**config.mk**
```make
export PLATFORM = ihp-sg13g2
export DESIGN_NAME = regfile_write_arbiter
export DESIGN_NICKNAME = d
export VERILOG_FILES = /design/src/rtl/merc16_pkg.sv /design/src/rtl/regfile_write_arbiter_rr.sv /design/src/rtl/regfile_write_arbiter.sv
export SDC_FILE = /design/constraint.sdc
export NUM_CORES = 1
export LEC_CHECK = 0
export BUFFER_PORTS_ARGS = -buffer_cell sg13g2_buf_2
export CORE_MARGIN = 24
export CORE_UTILIZATION = 50
export DETAILED_ROUTE_END_ITERATION = 6
export PLACE_DENSITY_LB_ADDON = 0.08
export SYNTH_ARGS = -nofsm -noshare
export SYNTH_HDL_FRONTEND = slang
export SYNTH_SLANG_ARGS = --single-unit
```
**constraint.sdc**
```tcl
create_clock -name Clock -period 3.1 [get_ports Clock]
set_input_delay 0.62 -clock Clock [delete_from_list [all_inputs] [get_ports Clock]]
set_output_delay 0.62 -clock Clock [all_outputs]
set_load 0.1 [all_outputs]
```
**src/rtl/merc16_pkg.sv**
```systemverilog
// Shared constants for the merc16 register-file write path.
// Also holds the register-address decode helper.
package merc16_pkg;

  localparam int DATA_W    = 16;
  localparam int ADDR_W    = 4;
  localparam int NUM_REGS  = 16;
  localparam int ZERO_REG  = 0;
  localparam int NUM_REQ   = 3;

  localparam int REQ_ALU   = 0;
  localparam int REQ_LOAD  = 1;
  localparam int REQ_DEBUG = 2;

  function automatic logic [NUM_REGS-1:0] reg_decode(input logic [ADDR_W-1:0] addr);
    logic [NUM_REGS-1:0] dec;
    dec       = {NUM_REGS{1'b0}};
    dec[addr] = 1'b1;
    return dec;
  endfunction

endpackage

```
**src/rtl/regfile_write_arbiter_rr.sv**
```systemverilog
// Combinational round-robin picker: first requester at or above the pointer, wrapping.
// The pointer register is owned by the parent.
module rr_arbiter
  import merc16_pkg::*;
#(
  parameter int N     = NUM_REQ,
  parameter int PTR_W = $clog2(N)
) (
  input  logic [N-1:0]     i_req,
  input  logic [PTR_W-1:0] i_ptr,
  output logic [N-1:0]     o_gnt,
  output logic             o_gnt_valid
);

  // Walk offsets from the pointer; the first live request wins.
  always_comb begin
    logic found;
    o_gnt = {N{1'b0}};
    found = 1'b0;
    for (int k = 0; k < N; k++) begin
      for (int j = 0; j < N; j++) begin
        if (!found && i_req[j] && (j == ((int'(i_ptr) + k) % N))) begin
          o_gnt[j] = 1'b1;
          found    = 1'b1;
        end else begin
          found = found;
        end
      end
    end
  end

  assign o_gnt_valid = |i_req;

endmodule

```
**src/rtl/regfile_write_arbiter.sv**
```systemverilog
// Shares the register file's single write port among ALU, load and debug writeback.
// One holding slot per requester, round-robin drain into a registered write stage.
module regfile_write_arbiter
  import merc16_pkg::*;
(
  input  logic                      Clock,
  input  logic                      Reset,
  input  logic [NUM_REQ-1:0]        ReqValid,
  input  logic [NUM_REQ*ADDR_W-1:0] ReqAddr,
  input  logic [NUM_REQ*DATA_W-1:0] ReqData,
  output logic [NUM_REQ-1:0]        ReqReady,
  output logic                      WriteEnable,
  output logic [ADDR_W-1:0]         WriteAddr,
  output logic [DATA_W-1:0]         WriteData,
  output logic [NUM_REQ-1:0]        Grant,
  output logic [NUM_REGS-1:0]       PendingMask
);

  localparam int PTR_W = $clog2(NUM_REQ);

  logic [NUM_REQ-1:0] w_full;
  logic [ADDR_W-1:0]  w_slot_addr [NUM_REQ];
  logic [DATA_W-1:0]  w_slot_data [NUM_REQ];
  logic [NUM_REQ-1:0] w_gnt;
  logic               w_gnt_valid;
  logic [NUM_REQ-1:0] w_ready;
  logic [ADDR_W-1:0]  w_win_addr;
  logic [DATA_W-1:0]  w_win_data;
  logic [PTR_W-1:0]   w_win_idx;
  logic [PTR_W-1:0]   w_ptr_next;
  logic [NUM_REGS-1:0] w_pend;

  logic [PTR_W-1:0]   r_ptr;
  logic               r_we;
  logic [ADDR_W-1:0]  r_waddr;
  logic [DATA_W-1:0]  r_wdata;
  logic [NUM_REQ-1:0] r_grant;

  rr_arbiter #(.N(NUM_REQ), .PTR_W(PTR_W)) u_arb (
    .i_req       (w_full),
    .i_ptr       (r_ptr),
    .o_gnt       (w_gnt),
    .o_gnt_valid (w_gnt_valid)
  );

  // A slot being drained this cycle can refill in the same cycle.
  assign w_ready = Reset ? {NUM_REQ{1'b0}} : (~w_full | w_gnt);

  for (genvar gi = 0; gi < NUM_REQ; gi++) begin : g_slot
    logic               r_full;
    logic [ADDR_W-1:0]  r_addr;
    logic [DATA_W-1:0]  r_data;
    logic [ADDR_W-1:0]  w_in_addr;

    assign w_in_addr = ReqAddr[gi*ADDR_W +: ADDR_W];

    // Slot fill on handshake (r0 writes are swallowed), empty on grant.
    always_ff @(posedge Clock) begin
      if (Reset) begin
        r_full <= 1'b0;
        r_addr <= {ADDR_W{1'b0}};
        r_data <= {DATA_W{1'b0}};
      end else if (ReqValid[gi] && w_ready[gi] && (w_in_addr != ADDR_W'(ZERO_REG))) begin
        r_full <= 1'b1;
        r_addr <= w_in_addr;
        r_data <= ReqData[gi*DATA_W +: DATA_W];
      end else if (w_gnt[gi]) begin
        r_full <= 1'b0;
      end else begin
        r_full <= r_full;
      end
    end

    assign w_full[gi]      = r_full;
    assign w_slot_addr[gi] = r_addr;
    assign w_slot_data[gi] = r_data;
  end

  // One-hot grant selects the winning slot contents and its index.
  always_comb begin
    w_win_addr = {ADDR_W{1'b0}};
    w_win_data = {DATA_W{1'b0}};
    w_win_idx  = {PTR_W{1'b0}};
    for (int i = 0; i < NUM_REQ; i++) begin
      w_win_addr = w_win_addr | (w_slot_addr[i] & {ADDR_W{w_gnt[i]}});
      w_win_data = w_win_data | (w_slot_data[i] & {DATA_W{w_gnt[i]}});
      w_win_idx  = w_win_idx  | (PTR_W'(i) & {PTR_W{w_gnt[i]}});
    end
  end

  // Pointer advances past the winner, wrapping at the last requester.
  always_comb begin
    if (!w_gnt_valid) begin
      w_ptr_next = r_ptr;
    end else if (w_win_idx == PTR_W'(NUM_REQ - 1)) begin
      w_ptr_next = {PTR_W{1'b0}};
    end else begin
      w_ptr_next = w_win_idx + PTR_W'(1);
    end
  end

  // Round-robin pointer register.
  always_ff @(posedge Clock) begin
    if (Reset) begin
      r_ptr <= {PTR_W{1'b0}};
    end else begin
      r_ptr <= w_ptr_next;
    end
  end

  // Registered write port; address and data hold while idle.
  always_ff @(posedge Clock) begin
    if (Reset) begin
      r_we    <= 1'b0;
      r_waddr <= {ADDR_W{1'b0}};
      r_wdata <= {DATA_W{1'b0}};
      r_grant <= {NUM_REQ{1'b0}};
    end else if (w_gnt_valid) begin
      r_we    <= 1'b1;
      r_waddr <= w_win_addr;
      r_wdata <= w_win_data;
      r_grant <= w_gnt;
    end else begin
      r_we    <= 1'b0;
      r_grant <= {NUM_REQ{1'b0}};
    end
  end

  // Registers with a write held in a slot or sitting on the write port.
  always_comb begin
    w_pend = {NUM_REGS{1'b0}};
    if (Reset) begin
      w_pend = {NUM_REGS{1'b0}};
    end else begin
      for (int i = 0; i < NUM_REQ; i++) begin
        w_pend = w_pend | (w_full[i] ? reg_decode(w_slot_addr[i]) : {NUM_REGS{1'b0}});
      end
      if (r_we) begin
        w_pend = w_pend | reg_decode(r_waddr);
      end else begin
        w_pend = w_pend;
      end
      w_pend[ZERO_REG] = 1'b0;
    end
  end

  assign ReqReady    = w_ready;
  assign WriteEnable = r_we;
  assign WriteAddr   = r_waddr;
  assign WriteData   = r_wdata;
  assign Grant       = r_grant;
  assign PendingMask = w_pend;

endmodule

```
==> out/qor.yml <==
power.combinational.fraction_pct: 15.7
routed_via_density: 5.86
cellInternalPower_w: 0.00266
cts_tree: "done"
num_antenna_cells: 0
synth.cell_area_um2: 9820
p_switching_w: 0.000738
peakVddDrop_uv: 3640
dpl_cell_area_um2: 11200
min_path_type: "reg2reg"
wl_per_cell_um: 27.3
wire_length_of_the_first_global_routing_pass_mm: 33.7
synth.distinct_cells: 32
sequential_area_um2: 4360
p_leak_nw: 505
finalHoldViolCount: 0
path_cells: "nand3b_1 -> buf_1 -> o21ai_1 -> a21oi_1 -> buf_2"
outcome: "complete, but fails checks"
cts.sinks: 89
highest_delay_cell_along_the_critical_path: "sg13g2_dfrbpq_1"
cp_slowest_stage_delay_ns: 0.27
core_area_um2: 19000
failed_checks: "fanout limit"
netlist.area_leader.share_pct: 44.4
timing.setup.tns_ns: 0
drt-pass1-iter-count: 4
maxSlewHeadroom_pct: 75.1
filler_cell_count: 998
finalClockSkew_ns: 0.00287
powerDensity_nw_per_um2: 283
grt_setup_unrepaired: "false"
rows: 36
post_cts_resized: 0
ports: 108
overflow: 0
synth-warning-count: 1
floorplan.initialDensity_pct: 51.7
grt_max_degree: 17
worstSetupStartpointType: "register"
clkTransAtPathRegs_ns: 0.03
setup_viol: 0
max-clock-path-buffers: 2
critical_path.max_fanout: 8
number_of_global_route_vias_before_repair: 4922
die_y_um: 188
fanout_violations: 1
setup.worst_path.end_class: "output pin"
final_max_slew_viol_count: 0
fmax_mhz: 460
worst_ep_arrival_time_ns: 1.55
grt_util_all_layers_pct: 8.29
area_delta_synth_final_pct: 22.2
place.port_buffers: 106
postSynthCellCount: 575
pwr-share-seq_pct: 50.8
yosysSeqAreaShare_pct: 44.4
gp_congestion: 0.537
chipWidth_um: 188
post-route-min-period_ns: 2.17
switching_share_pct: 21.7
transition_at_the_pin_with_the_smallest_max_transition_slack_ns: 0.626
worstPathRequired_ns: 2.48
cts_inserted_buffers: 17
clock_latency_on_the_worst_skew_pair_ns: 0.29
multi_input_gate_area_um2: 4660
postRouteAntennaNets: 0
syn_avg_cell_area_um2: 17.1
tap-cell-count: 0
design_area_um2: 12000
post-route-drc-count: 0
drtIter0Drc: 298
netlist.top_cell.by_area: "sg13g2_dfrbpq_1"
total_of_hold_buffers_inserted_after_clock_tree_synthesis: 0
hpwl_mm: 17.5
totalWireLength_mm: 21.8
maxCapViolCount: 0
clock_tree.root_cell: "sg13g2_buf_8"
synth-seq-cells: 89
final.period_utilization_pct: 70.1
grt_antenna_before_repair: 0
finalNetCount: 859
criticalPathCategory: "reg2out"
htree_levels: 4
design.die.area_um2: 35400
proportion_of_layout_cells_with_a_drive_suffix_above_1_pct: 16.3
vias: 4683
cts_setup_buffers: 0
clockPowerShare_pct: 33.5
netlist_top_cells_area: "sg13g2_dfrbpq_1 (44%), sg13g2_mux2_1 (11%), sg13g2_nor2b_1 (11%)"
-- final timing paths --
check                   start                  end  slack [ns]  cells past startpoint
max          g_slot[2].r_full          ReqReady[0]        0.93                      5
min              WriteData[4]         WriteData[4]        0.30                      2
max reg2reg  g_slot[2].r_full  g_slot[1].r_addr[0]        1.22                      7
min reg2reg      WriteData[4]         WriteData[4]        0.30                      2
-- cell usage after synthesis --
cell type        instances
sg13g2_mux2_1           58
sg13g2_a221oi_1         40
sg13g2_tiehi             1
sg13g2_nor2_2            1
sg13g2_buf_8             7
sg13g2_inv_1            27
sg13g2_o21ai_1          11
sg13g2_and2_1           10
sg13g2_a21o_1           20
sg13g2_nand3_1           3
sg13g2_and4_1            2
sg13g2_dfrbpq_1         89
sg13g2_nor2_1           16
sg13g2_nor3_1            4
sg13g2_nand2b_1         26
sg13g2_buf_2             7
sg13g2_and3_1           22
sg13g2_nand2b_2          1
sg13g2_buf_16            2
sg13g2_nor4_2            1
sg13g2_a21oi_1          27
sg13g2_nor3_2            1
sg13g2_nand3b_1          5
sg13g2_a22oi_1          31
sg13g2_a21oi_2           2
sg13g2_buf_1            29
sg13g2_nor2b_1         115
sg13g2_and3_2            1
sg13g2_nor4_1            3
sg13g2_nand2_1           5
sg13g2_buf_4             7
sg13g2_tielo             1
-- through the flow --
stage	hold slack, ns	std cells	util, %	total power, W	worst slack, ns
after floorplan	0.284	663	-	0.00215	0.878
after global placement	0.292	775	59.0	0.00226	0.970
after detailed placement	0.299	775	59.0	0.00227	0.879
after CTS	0.309	799	63.1	0.00342	0.920
after global routing	0.328	799	63.1	0.00351	0.790
final	0.303	799	63.1	0.00340	0.927
-- power groups by stage --
stage	Clock (W)	Sequential, W	Combinational, W
2_1_floorplan	0	0.00183	0.000319
3_3_place_gp	0	0.00174	0.000523
3_5_place_dp	0	0.00174	0.000531
4_1_cts	0.00116	0.00173	0.000533
5_1_grt	0.00120	0.00173	0.000573
6_report	0.00114	0.00173	0.000532
-- sequential cells by signal, indices dropped and copies added (netlist names) --
signal,count
r_ptr,2
g_slot.r_addr,12
Grant,3
g_slot.r_full,3
WriteData,16
WriteAddr,4
g_slot.r_data,48
WriteEnable,1
-- critical path, delay by kind of cell, from the launching register on --
kind / cells / cell delay, ns
compound gates: 2 / 0.30
flops: 1 / 0.27
buf+inv: 2 / 0.43
simple gates: 1 / 0.25
-- cell families (layout without fill, tap and decap cells) --
group	after synthesis	count (layout)	synth area share [%]
flops	89	89	44.4
buf+inv	79	215	7.93
simple gates	216	216	21.1
compound gates	131	131	15.7
mux	58	58	10.7
other cells	2	90	0.148
-- cells in the final DEF (no fill, tap or decap) --
cell type / count
sg13g2_nor4_1: 3
sg13g2_buf_1: 58
sg13g2_nand3_1: 3
sg13g2_nand2_1: 5
sg13g2_inv_1: 34
sg13g2_a221oi_1: 40
sg13g2_tiehi: 89
sg13g2_and4_1: 2
sg13g2_buf_16: 16
sg13g2_nand3b_1: 5
sg13g2_and3_2: 1
sg13g2_tielo: 1
sg13g2_a22oi_1: 31
sg13g2_nor2_1: 16
sg13g2_and2_1: 10
sg13g2_a21oi_2: 2
sg13g2_nand2b_1: 26
sg13g2_nor2_2: 1
sg13g2_buf_8: 1
sg13g2_and3_1: 22
sg13g2_a21oi_1: 27
sg13g2_mux2_1: 58
sg13g2_nor4_2: 1
sg13g2_nor2b_1: 115
sg13g2_nand2b_2: 1
sg13g2_a21o_1: 20
sg13g2_buf_2: 106
sg13g2_dfrbpq_1: 89
sg13g2_nor3_2: 1
sg13g2_o21ai_1: 11
sg13g2_nor3_1: 4
-- cell type report --
type	count	share of cell area [%]
inverters	27	1.23
clock inverters	7	0.318
flip-flops and latches	89	36.3
repair buffers	164	11.5
tie cells	90	5.45
multi-input cells	405	38.9
clock buffers	17	6.25
-- per-layer routing --
layer	global-route usage, %	up-vias	wire (um)
Metal5	0	-	0
Metal4	0.0373	0	747
Metal3	12.8	132	9350
Metal2	21.3	2099	11700
Metal1	-	2452	-
No activity file was read; power rests on OpenSTA's default activity.
